**src/rtl/pipe_reg_chain.sv**
```systemverilog
// pipe_reg_chain: parametrised inter-stage pipeline registers with per-stage
// valid/regwrite, stall/flush/bubble control and two forwarding selects.

// One pipeline stage: flush > hold > bubble > load (reset applied in the flop).
module pipe_stage #(
    parameter int WIDTH = 100
) (
    input  logic             clk,
    input  logic             reset,
    input  logic             flush,
    input  logic             hold,
    input  logic             up_hold,
    input  logic [WIDTH-1:0] up_data,
    input  logic             up_valid,
    input  logic             up_regwrite,
    output logic [WIDTH-1:0] data,
    output logic             valid,
    output logic             regwrite
);
    logic [WIDTH-1:0] data_d, data_q;
    logic             valid_d, valid_q;
    logic             regwrite_d, regwrite_q;

    // Next-state selection for this stage.
    always_comb begin
        data_d     = data_q;
        valid_d    = valid_q;
        regwrite_d = regwrite_q;
        if (flush || (!hold && up_hold)) begin
            data_d     = '0;
            valid_d    = 1'b0;
            regwrite_d = 1'b0;
        end else if (!hold) begin
            data_d     = up_data;
            valid_d    = up_valid;
            regwrite_d = up_regwrite;
        end
    end

    // Stage flops with synchronous reset.
    always_ff @(posedge clk) begin
        if (reset) begin
            data_q     <= '0;
            valid_q    <= 1'b0;
            regwrite_q <= 1'b0;
        end else begin
            data_q     <= data_d;
            valid_q    <= valid_d;
            regwrite_q <= regwrite_d;
        end
    end

    assign data     = data_q;
    assign valid    = valid_q;
    assign regwrite = regwrite_q;
endmodule

module pipe_reg_chain #(
    parameter int WIDTH   = 100,
    parameter int STAGES  = 3,
    parameter int AW      = 4,
    parameter int WA_LSB  = 96,
    parameter int PC_ADDR = 15,
    parameter int SELW    = 4
) (
    input  logic                     clk,
    input  logic                     reset,
    input  logic [WIDTH-1:0]         in_data,
    input  logic                     in_valid,
    input  logic                     in_regwrite,
    input  logic [STAGES-1:0]        stall,
    input  logic [STAGES-1:0]        flush,
    input  logic [AW-1:0]            ra1,
    input  logic [AW-1:0]            ra2,
    output logic [STAGES*WIDTH-1:0]  stage_data,
    output logic [STAGES-1:0]        stage_valid,
    output logic [STAGES-1:0]        stage_regwrite,
    output logic [SELW-1:0]          fwd1,
    output logic [SELW-1:0]          fwd2,
    output logic                     in_ready
);
    logic [STAGES-1:0][WIDTH-1:0] data_s;
    logic [STAGES-1:0][WIDTH-1:0] up_data;
    logic [STAGES-1:0]            up_valid, up_regwrite, up_hold;
    logic [STAGES-1:0]            hold;

    // A stall anywhere downstream freezes every stage at or above it.
    always_comb begin
        hold = '0;
        hold[STAGES-1] = stall[STAGES-1];
        for (int k = STAGES - 2; k >= 0; k--)
            hold[k] = hold[k+1] | stall[k];
    end

    assign in_ready = ~hold[0];

    for (genvar g = 0; g < STAGES; g++) begin : g_stage
        if (g == 0) begin : g_head
            assign up_data[g]     = in_data;
            assign up_valid[g]    = in_valid;
            assign up_regwrite[g] = in_regwrite & in_valid;
            assign up_hold[g]     = 1'b0;
        end else begin : g_body
            assign up_data[g]     = data_s[g-1];
            assign up_valid[g]    = stage_valid[g-1];
            assign up_regwrite[g] = stage_regwrite[g-1];
            assign up_hold[g]     = hold[g-1];
        end

        pipe_stage #(.WIDTH(WIDTH)) u_stage (
            .clk         (clk),
            .reset       (reset),
            .flush       (flush[g]),
            .hold        (hold[g]),
            .up_hold     (up_hold[g]),
            .up_data     (up_data[g]),
            .up_valid    (up_valid[g]),
            .up_regwrite (up_regwrite[g]),
            .data        (data_s[g]),
            .valid       (stage_valid[g]),
            .regwrite    (stage_regwrite[g])
        );
    end

    assign stage_data = data_s;

    // Forward selects from registered state; scanning oldest to youngest lets the youngest win.
    always_comb begin
        fwd1 = '0;
        fwd2 = '0;
        for (int k = STAGES - 1; k >= 0; k--) begin
            if (stage_valid[k] && stage_regwrite[k]) begin
                if (data_s[k][WA_LSB +: AW] == ra1 && ra1 != AW'(PC_ADDR))
                    fwd1 = SELW'(k + 1);
                if (data_s[k][WA_LSB +: AW] == ra2 && ra2 != AW'(PC_ADDR))
                    fwd2 = SELW'(k + 1);
            end
        end
    end
endmodule

```
**config.mk**
```make
export PLATFORM = ihp-sg13g2
export DESIGN_NAME = pipe_reg_chain
export DESIGN_NICKNAME = d
export VERILOG_FILES = /design/src/rtl/pipe_reg_chain.sv
export SDC_FILE = /design/constraint.sdc
export NUM_CORES = 1
export LEC_CHECK = 0
export BUFFER_PORTS_ARGS = -buffer_cell sg13g2_buf_4
export CORE_ASPECT_RATIO = 1.1
export CORE_MARGIN = 20
export CORE_UTILIZATION = 47
export DETAILED_ROUTE_END_ITERATION = 8
export PLACE_DENSITY = 0.78
export SYNTH_ARGS = -nofsm -noshare
export SYNTH_HDL_FRONTEND = slang
export SYNTH_SLANG_ARGS = --single-unit
```
**constraint.sdc**
```tcl
create_clock -name clk -period 0.9 [get_ports clk]
set_input_delay 0.18 -clock clk [delete_from_list [all_inputs] [get_ports clk]]
set_output_delay 0.18 -clock clk [all_outputs]
set_load 0.02 [all_outputs]
```
-- Yosys cells after proc, flatten, opt, wreduce, memory -nomap -nowiden
Index checks and enable logic that the tools add are counted.
- output and inout port bits: 315
- input port bits: 118
- register bits: 306
- bitwise operators: 4
- reductions and logical operators: 18
- equal/unequal tests: 8
- multiplexer cells: 12
- operator list (cell ; number):
    $mux W4 ; 8
    $eq A4 B4 Y1 ; 6
    $logic_and A1 B1 Y1 ; 11
    $mux W2 ; 4
    $ne A4 B4 Y1 const B ; 2
    $reduce_or A2 Y1 ; 3
    $logic_not A1 Y1 ; 2
    $logic_or A1 B1 Y1 ; 2
    $or A1 B1 Y1 ; 2
    $and A1 B1 Y1 ; 1
    $not A1 Y1 ; 1

-- Longest topological paths before layout
Gate-level depths: netlist of run 1.
- depth after elaboration: 8
- mapped depth: 9

-- Cells and area by module
Synthesis of run 1 repeated with hierarchy kept, for this count alone.
- cells, all modules: 1747
- area total of the unflattened synthesis: 28451.5 sq um
- modules (own cells, without submodules) (module ; cells an instance ; seq. area each (sq um) ; area an instance (sq um) ; times used):
    pipe_stage ; 559 ; 4996.9 ; 9224.4 ; 3
    pipe_reg_chain ; 70 ; 0.0 ; 778.3 ; 1

-- Worst setup path before layout of run 1
OpenSTA, ideal clock, no wires.
- path kind: input-to-output
- start: input ra2[3]
- end: output fwd2[0]
- slack: -0.111 ns
- cell stages on the path: 5
- arrival: 0.831 ns
- path buffers: 1
- cell sequence: buf_1 xor2_1 nor4_1 o21ai_1 o21ai_1
- cells in the longest elaborated chain, start to end: 8
- elaborated cells on any way between the ends: 13
- ends and longest elaborated chain (item ; line ; RTL):
    start: declaration ; 74 ; input logic [AW-1:0] ra2,
    $eq A4 B4 Y1 / $ne A4 B4 Y1 (equally long branches) ; 135 ; if (data_s[k][WA_LSB +: AW] == ra2 && ra2 != AW'(PC_ADDR))
    $logic_and A1 B1 Y1 ; 135 ;
    $mux W2 ; 135 ;
    $mux W2 ; 132 ; if (stage_valid[k] && stage_regwrite[k]) begin
    $mux W4 ; 135 ;
    $mux W4 ; 132 ;
    $mux W4 ; 135 ;
    $mux W4 (*) ; 132 ;
    end: declaration ; 79 ; output logic [SELW-1:0] fwd2,
Every way passes the cells marked *; elsewhere a longest branch is shown, timed or not.

-- Worst setup path after layout of run 1
- start: register g_stage[1].u_stage.data_q[99]
- end: output fwd2[1]
- cells in the longest elaborated chain, start to end: 6
- ends and longest elaborated chain (item ; line ; RTL):
    start: declaration ; 20 ; logic [WIDTH-1:0] data_d, data_q;
    start signal: assignment ; 47 ; data_q <= data_d;
    $eq A4 B4 Y1 (*) ; 135 ;
    $logic_and A1 B1 Y1 (*) ; 135 ;
    $mux W4 (*) ; 135 ;
    $mux W4 (*) ; 132 ;
    $mux W4 ; 135 ;
    $mux W4 (*) ; 132 ;
Marked as above.

==> flow_summary.toml, run 1 <==
[power_and_ir_drop]
vdd_drop_max_mv = 20.97
leakage_nw = 1157
power_density_nw_per_um2 = 830.5

[route]
drtIter0Drc = 653
postRouteAntennaNets = 0
post_drt_wl_per_cell_um = 28.83
drc = 0
drt_pass1_iterations = 5
wirelength_um = 67160
num_vias = 12380
viasPerCell = 5.316

[clock_tree]
h-tree-depth = 3
clkTransAtPathRegs_ns = 0.03
insertion_delay_ns = 0.31
root_buffer = "buf_8"
cts_buffer_depth = 3
cts_tree = "built"
clock_sinks = 306
cts_made_buffers = 48

[floorplanning]
die_w_um = 257.6
rows = 62
coreArea_um2 = 50850
num_io_pins = 433
tap_cells = 0
floorplan.initialDensity = 0.4813
dieArea_um2 = 71950
die_y_um = 279.3

[critical_path]
crit_chain = "xor2_1 -> nor4_2 -> nand2b_1 -> a22oi_1 -> buf_4"
critPathCaptureType = "primary output"
path_delay_family = "simple AND/OR/NAND/NOR gates"
crit_slowest_cell = "nor4_2"
crit_fanout = 3
max_stage_delay_ns = 0.27
required_ns = 0.72
path_class = "flip-flop to primary output"
cp_data_arrival_time_ns = 1.27
worst_setup_path_start_kind = "flip-flop"
path_buf_inv = 1

[logic_synthesis]
ys_seq_elements = 306
synth_cell_types = 24
synth.cell_area_um2 = 24470
yosysTopAreaCell = "dfrbpq_1"
syn-instance-count = 1417
ys_warn_count = 1
synth_area_leaders = "dfrbpq_1, nand2_1, a21oi_1"
synth_top_area_frac = 0.6125
yosysSeqAreaShare = 0.6125
syn-mean-instance-area_um2 = 17.27

[timing]
maxSlewViolCount = 0
worst_pin_slew_ns = 0.2438
postLayoutSetupSlackWorst_ns = -0.5464
whs_ns = 0.04004
maxSlewHeadroom = 0.9028
fin_skew_ns = 0.01087
setup_viol = 6
rsz0062_at_grt = "true"
period_share = 1.607
fin_crit_ns = 1.446
fmax_mhz = 691.4
hold_viol = 0
drv_fanout = 0

[run_status]
violations = "setup timing"
outcome = "finished with violations"

[layout]
drive_gt1_frac = 0.3263
diodes = 0
area_delta_synth_final_pct = 54.79
final_nets = 2447
finalNonFillerCells = 2329

[job]
drv_cap = 0

[global_routing]
overflow = 0
grt_pass1_vias = 12250
antenna_found_initial = 0
grt_pass1_wl_um = 95340
grt_max_degree = 9
grt_usage = 0.1168

[placed_design]
hpwl_um = 53760
numPortBuffers = 428
gp_routability_congestion = 0.5818
dp_cells = 2264

[min_path]
holdCritPathClass = "primary input to flip-flop"
==> sequential cells by signal (all words and copies together) (netlist names) <==
name,flops
g_stage.u_stage.data,300
g_stage.u_stage.regwrite,3
g_stage.u_stage.valid,3
==> logic make-up after synthesis <==
logic type	synth area share
other	0.0005931
xor gates and xnor gates	0.01068
DFF	0.6125
AOI/OAI and AO/OA	0.1182
and+or+nand+nor	0.2028
buffers and inverters	0.05530
==> metrics by stage <==
| stage | power (mW) | util | worst slack [ns] | area, µm² | TNS [ns] |
|---|---|---|---|---|---|
| floorplan | 19.46 | - | -0.05125 | 27500 | -2.904 |
| global placement | 20.23 | 0.6900 | -0.3235 | 35090 | -45.52 |
| detailed placement | 20.26 | 0.6903 | -0.4226 | 35100 | -57.31 |
| CTS | 31.43 | 0.7367 | -0.4475 | 37460 | -1.795 |
| global route | 32.10 | 0.7451 | -0.5981 | 37880 | -2.628 |
| finish | 31.46 | 0.7451 | -0.5464 | 37880 | -2.075 |
==> worst paths after layout <==
kind	cells past startpoint	slack, ns	endpoint	startpoint
worst min-delay path	3	0.04	g_stage[0].u_stage.data[63]	in_data[63]
worst max register to register	5	0.14	g_stage[2].u_stage.data[97]	g_stage[1].u_stage.data[97]
worst min register to register	2	0.31	g_stage[0].u_stage.data[87]	g_stage[0].u_stage.data[87]
worst max-delay path	5	-0.55	fwd2[1]	g_stage[1].u_stage.data[99]
==> cell type report <==
type | instances | area (µm²)
tie | 310 | 2250
multi-input combinational | 985 | 8635
clock buffer | 50 | 2072
sequential | 306 | 15070
fill | 2133 | 12960
timing repair buffer | 675 | 9838
inverter | 3 | 21.77
==> cells in the final DEF, fill, tap and decap left out <==
master           n
buf_4          437
nand2_1        411
tiehi          306
dfrbpq_1       263
a21oi_1        228
nor2_1         109
nor2b_1        102
buf_1          100
buf_8           93
a21oi_2         80
buf_16          49
buf_2           45
dfrbpq_2        43
xor2_1          18
o21ai_1          7
nor4_2           6
nand3_1          4
tielo            4
nand2_2          3
and3_1           3
and2_1           3
or2_1            3
inv_1            2
nor2b_2          2
nand2b_1         2
a22oi_1          2
nor2_2           1
inv_4            1
a21o_1           1
dlygate4sd3_1    1
==> power breakdown <==
part / internal [mW] / switching (mW)
sequential: 18.5 / 0.0403
clock: 7.33 / 3.93
combinational: 0.779 / 0.862
==> cell usage after synthesis <==
master / instances
buf_2: 39
nor2_1: 109
tielo: 1
or2_1: 3
nor2_2: 1
inv_4: 1
nand2b_1: 2
xor2_1: 18
tiehi: 1
dfrbpq_1: 306
nand3_1: 4
buf_1: 53
buf_8: 19
nor4_1: 6
a22oi_1: 2
a21o_1: 1
nand2_1: 414
and3_1: 3
a21oi_1: 308
nor2b_1: 104
buf_4: 10
o21ai_1: 7
and2_1: 3
inv_1: 2
==> worst reg2reg max path: stages, from the launching register on <==
cell and delay (ns):
dfrbpq_2 0.21, buf_8 0.09, buf_16 0.07, nor2b_1 0.12
a21oi_1 0.07, nor2_1 0.08
==> per-layer routing <==
layer	global-route usage	wire, µm	up-vias
Metal1	-	-	6366
Metal2	0.3031	37060	5669
Metal3	0.1718	27030	342
Metal4	0.006904	3035	4
Metal5	0	32	-
==> timing repair <==
item | 4_1_cts | 5_1_grt
setup buffers | 10 | 11
endpoints found under the setup margin | 58 | 68
resized for setup | 41 | 66
endpoints found under the hold margin | 0 | 1
pin swaps | 11 | 7
hold buffers | 0 | 1
(Power assumes the default switching activity.)
==> run 2, diff against run 1 <==
- CORE_MARGIN: 20 -> 24
- CORE_UTILIZATION: 47 -> 55
- PLACE_DENSITY: 0.78 -> 0.86
- clock period: 0.9 -> 1.7 ns (I/O delays scaled with it)
==> flow_summary.toml, run 2 (synthesis results as in run 1) <==
[power_and_ir_drop]
power_density_nw_per_um2 = 469.1
leakage_nw = 811.2
vdd_drop_max_mv = 8.588
power.total_mw = 16.43

[run_status]
outcome = "finished, final reports clean"

[critical_path]
cp_data_arrival_time_ns = 1.25
path_class = "flip-flop to primary output"
critPathCaptureType = "primary output"
worst_setup_path_start_kind = "flip-flop"
crit_chain = "xor2_1 -> nor4_1 -> nand2b_1 -> a22oi_1 -> buf_4"
r2r_start = "g_stage[1].u_stage.data[96]"
crit_slowest_cell = "dfrbpq_1"
max_stage_delay_ns = 0.25
reg2reg_slack_ns = 1.02
r2r_cells = 3
rr_endpoint = "g_stage[2].u_stage.data[96]"
required_ns = 1.36
crit_fanout = 6

[timing]
setup_viol = 0
setup-tns-final_ns = 0
maxSlewViolCount = 0
period_share = 0.9365
fin_skew_ns = 0.005327
maxSlewHeadroom = 0.8603
worst_pin_slew_ns = 0.3503
hold_viol = 0
rsz0062_at_grt = "false"
fin_crit_ns = 1.592
drv_fanout = 0
fmax_mhz = 628.1
whs_ns = 0.2057

[global_routing]
top_usage_layer = "Metal2"
antenna_found_initial = 0
grt_pass1_wl_um = 95280
metal4_usage = 0.004811
grt_pass1_vias = 11990
overflow = 0
grt_usage = 0.1250
grt_max_degree = 9
metal2_usage = 0.3147
use_metal3 = 0.1929

[min_path]
worstHoldStart = "in_data[74]"
min_path_cells = 3
hold_end = "g_stage[0].u_stage.data[74]"
holdCritPathClass = "primary input to flip-flop"

[route]
postRouteAntennaNets = 0
drtIter0Drc = 790
drc = 0
drt_pass1_iterations = 5
num_vias = 11940
post_drt_wl_per_cell_um = 28.92
viasPerCell = 5.295
wirelength_um = 65220

[placed_design]
numPortBuffers = 428
dpl_cell_area_um2 = 32910
gp_routability_congestion = 0.6207
hpwl_um = 53710

[layout]
diodes = 0
area_delta_synth_final_pct = 43.08
seq_area_um2 = 14990
layout_common_cells = "buf_4, nand2_1, a21oi_1, dfrbpq_1, tiehi"
finalInstanceArea_um2 = 35020
final_nets = 2373
drive_gt1_frac = 0.2231
final.fill_count = 1616
multi_input_area_um2 = 8148
final_common_cell = "buf_4"
largest_reg_flops = 300

[clock_tree]
root_buffer = "buf_8"
clkTransAtPathRegs_ns = 0.03
cts_made_buffers = 48
cts_buffer_depth = 3
cts_tree = "built"
clock_sinks = 306
cts_setup_buffers = 0
insertion_delay_ns = 0.30
h-tree-depth = 3

[job]
drv_cap = 0

[floorplanning]
coreArea_um2 = 43330
rows = 57
die_w_um = 249.1
die_y_um = 269.2
num_io_pins = 433
floorplan.initialDensity = 0.5648
dieArea_um2 = 67080
tap_cells = 0
run 2: cell types whose count changed in the layout (fill, tap and decap cells not counted), moves of 6 or more:
cell	delta
buf_8	-83
buf_4	-6
a21oi_1	+80
buf_2	-29
buf_16	-8
dfrbpq_2	-43
a21oi_2	-80
buf_1	+53
dfrbpq_1	+43
run 2: how the worst max path moves through the flow:
stage                                start                          end  slack, ns  depth (start not counted)
3_3_place_gp                      stall[2]  g_stage[1].u_stage.data[51]       0.27                          7
4_1_cts        g_stage[1].u_stage.data[96]                      fwd1[1]       0.09                          5
5_1_grt        g_stage[1].u_stage.data[96]                      fwd1[1]      0.009                          5
6_report       g_stage[1].u_stage.data[96]                      fwd1[1]       0.11                          5
2_1_floorplan                       ra2[3]                      fwd2[0]       0.37                          5
3_5_place_dp                      stall[2]  g_stage[2].u_stage.data[94]       0.05                          7
run 2: what timing repair did:
action / in CTS / in global routing
endpoints found under the hold margin: 0 / 0
endpoints found under the setup margin: 1 / 1
hold buffers: 0 / 0
gates cloned: 0 / 0
gates resized for setup: 1 / 2
run 2: cell type report:
type / count / area share
flip-flops and latches: 306 / 0.4281
multi-input cells: 985 / 0.2327
repair buffers: 601 / 0.2152
tie cells: 310 / 0.06425
inverters: 3 / 0.0006218
clock buffers: 50 / 0.05917
run 2: report_power, final:
part / switching, mW / internal [mW]
logic: 0.411 / 0.253
clock network: 2.06 / 3.88
registers: 0.0213 / 9.80
run 2: critical path, delay by kind of cell, from the launching register on:
| kind | cells | cell delay [ns] |
|---|---|---|
| AND/OR/NAND/NOR | 2 | 0.33 |
| flip-flops | 1 | 0.25 |
| buffers and inverters | 1 | 0.14 |
| XOR/XNOR | 1 | 0.13 |
| AO/OA/AOI/OAI | 1 | 0.11 |
run 2: per-layer routing:
| layer | wire, µm | vias up |
|---|---|---|
| Metal1 | - | 6207 |
| Metal2 | 34450 | 5424 |
| Metal3 | 28300 | 309 |
| Metal4 | 2473 | 0 |
| Metal5 | 0 | - |
run 2: through the flow:
step	instances	util	setup WS, ns
global route	2255	0.8081	0.008892
global placement	2202	0.7590	0.2718
floorplan	1725	-	0.3688
detailed placement	2205	0.7595	0.04656
CTS	2255	0.8076	0.08828
finish	2255	0.8081	0.1079
==> run 3, diff against run 2 <==
--- a/config.mk
+++ b/config.mk
@@ -11,4 +11,5 @@
 export CORE_UTILIZATION = 55
+export CTS_CLUSTER_SIZE = 7
 export DETAILED_ROUTE_END_ITERATION = 8
-export PLACE_DENSITY = 0.86
+export PLACE_DENSITY = 0.95
 export SYNTH_ARGS = -nofsm -noshare
==> constraint.sdc (replaced) <==
create_clock -name clk -period 1.7 [get_ports clk]
set_input_delay 0.425 -clock clk [delete_from_list [all_inputs] [get_ports clk]]
set_output_delay 0.425 -clock clk [all_outputs]
set_load 0.02 [all_outputs]
==> flow_summary.toml, run 3 (synthesis results as in run 1) <==
[run_status]
outcome = "finished with violations"
violations = "setup timing"

[placed_design]
dp_cells = 2199
hpwl_um = 56040
gp_routability_congestion = 0.6221
dpl_cell_area_um2 = 32990
numPortBuffers = 428

[critical_path]
cp_data_arrival_time_ns = 1.29
required_ns = 1.27
worst_setup_path_start_kind = "flip-flop"
crit_fanout = 3
r2r_cells = 3
critPathCaptureType = "primary output"
path_class = "flip-flop to primary output"
r2r_start = "g_stage[1].u_stage.data[97]"
timing.critical_path.from = "g_stage[2].u_stage.data[98]"

[route]
num_vias = 13060
drc = 0
wirelength_um = 73270
drtIter0Drc = 963
postRouteAntennaNets = 0
post_drt_wl_per_cell_um = 32.38
drt_pass1_iterations = 5
viasPerCell = 5.773

[power_and_ir_drop]
power_density_nw_per_um2 = 484.0
leakage_nw = 808.8
vdd_drop_max_mv = 9.760

[layout]
layout_common_cells = "buf_4, nand2_1, a21oi_1, tiehi, dfrbpq_1"
final_util = 0.8200
finalInstanceArea_um2 = 35540
final_nets = 2378
largest_reg_flops = 300
finalNonFillerCells = 2263
drive_gt1_frac = 0.2360
final_common_cell = "buf_4"
area_delta_synth_final_pct = 45.19
diodes = 0

[timing]
period_share = 1.008
maxSlewHeadroom = 0.9017
fmax_mhz = 583.3
setup_viol = 1
maxSlewViolCount = 0
drv_fanout = 0
hold_viol = 0
rsz0062_at_grt = "true"
worst_pin_slew_ns = 0.2464
postLayoutSetupSlackWorst_ns = -0.01435
fin_crit_ns = 1.714
fin_skew_ns = 0.01167

[job]
drv_cap = 0

[global_routing]
grt_pass1_vias = 12680
grt_usage = 0.1395
grt_max_degree = 11
overflow = 0
grt_pass1_wl_um = 105400
antenna_found_initial = 0

[clock_tree]
cts_made_buffers = 53
cts_buffer_depth = 3
clkTransAtPathRegs_ns = 0.03
hold_buffers = 0
insertion_delay_ns = 0.32
root_buffer = "buf_8"
h-tree-depth = 3
cts_tree = "built"
clock_sinks = 306

[floorplanning]
die_y_um = 269.2
coreArea_um2 = 43330
floorplan.initialDensity = 0.5648
die_w_um = 249.1
tap_cells = 0
rows = 57
dieArea_um2 = 67080
num_io_pins = 433

[min_path]
holdCritPathClass = "primary input to flip-flop"
min_path_cells = 3
worstHoldStart = "in_data[86]"
[run 3: cell types whose count changed in the layout (fill, tap and decap cells not counted), sizes merged]
cell,before,now
buf,651,658
inv,3,4
[run 3: final timing paths]
path	to	slack [ns]
worst max-delay path	fwd1[1]	-0.01
worst min-delay path	g_stage[0].u_stage.data[86]	0.28
worst max register to register	g_stage[2].u_stage.data[97]	1.00
worst min register to register	g_stage[1].u_stage.data[54]	0.31
[run 3: metrics by stage]
| stage | hold WS (ns) | TNS, ns | total power [mW] | worst slack, ns |
|---|---|---|---|---|
| floorplan | 0.2875 | 0 | 10.25 | 0.1988 |
| global placement | 0.2948 | 0 | 10.53 | 0.1527 |
| detailed placement | 0.2990 | 0 | 10.55 | 0.03436 |
| CTS | 0.2495 | 0 | 17.14 | 0.007407 |
| global route | 0.2396 | -0.2562 | 17.51 | -0.09152 |
| finish | 0.2770 | -0.01435 | 17.20 | -0.01435 |
[run 3: layout make-up]
| type | instances | area [µm²] |
|---|---|---|
| Sequential cell | 306 | 15000 |
| Fill cell | 1508 | 7798 |
| Timing Repair Buffer | 601 | 7675 |
| Tie cell | 310 | 2250 |
| Multi-Input combinational cell | 985 | 8192 |
| Clock buffer | 57 | 2390 |
| Clock inverter | 1 | 7.258 |
| Inverter | 3 | 21.77 |
[run 3: power breakdown]
group	internal, mW	switching [mW]
combinational	0.264	0.437
sequential	9.80	0.0231
clock	4.47	2.20
total	14.5	2.66
[run 3: timing repair]
action,4_1_cts,5_1_grt
setup endpoints to repair,2,4
resized for setup,5,9
setup buffers,3,2
pin swaps,5,2
endpoints found under the hold margin,0,0
[run 3: worst max-delay path, cell delays in order, from the launching register on]
cell and delay [ns]:
dfrbpq_2 0.21, xor2_1 0.14, nor4_2 0.20, o21ai_1 0.14
a22oi_1 0.13, buf_4 0.15
[run 3: per-layer routing]
| layer | track usage | wire, µm | vias up |
|---|---|---|---|
| Metal4 | 0.02168 | 6560 | 8 |
| Metal3 | 0.1832 | 27560 | 682 |
| Metal5 | 0 | 18 | - |
| Metal2 | 0.3756 | 39130 | 6160 |
| Metal1 | - | - | 6214 |
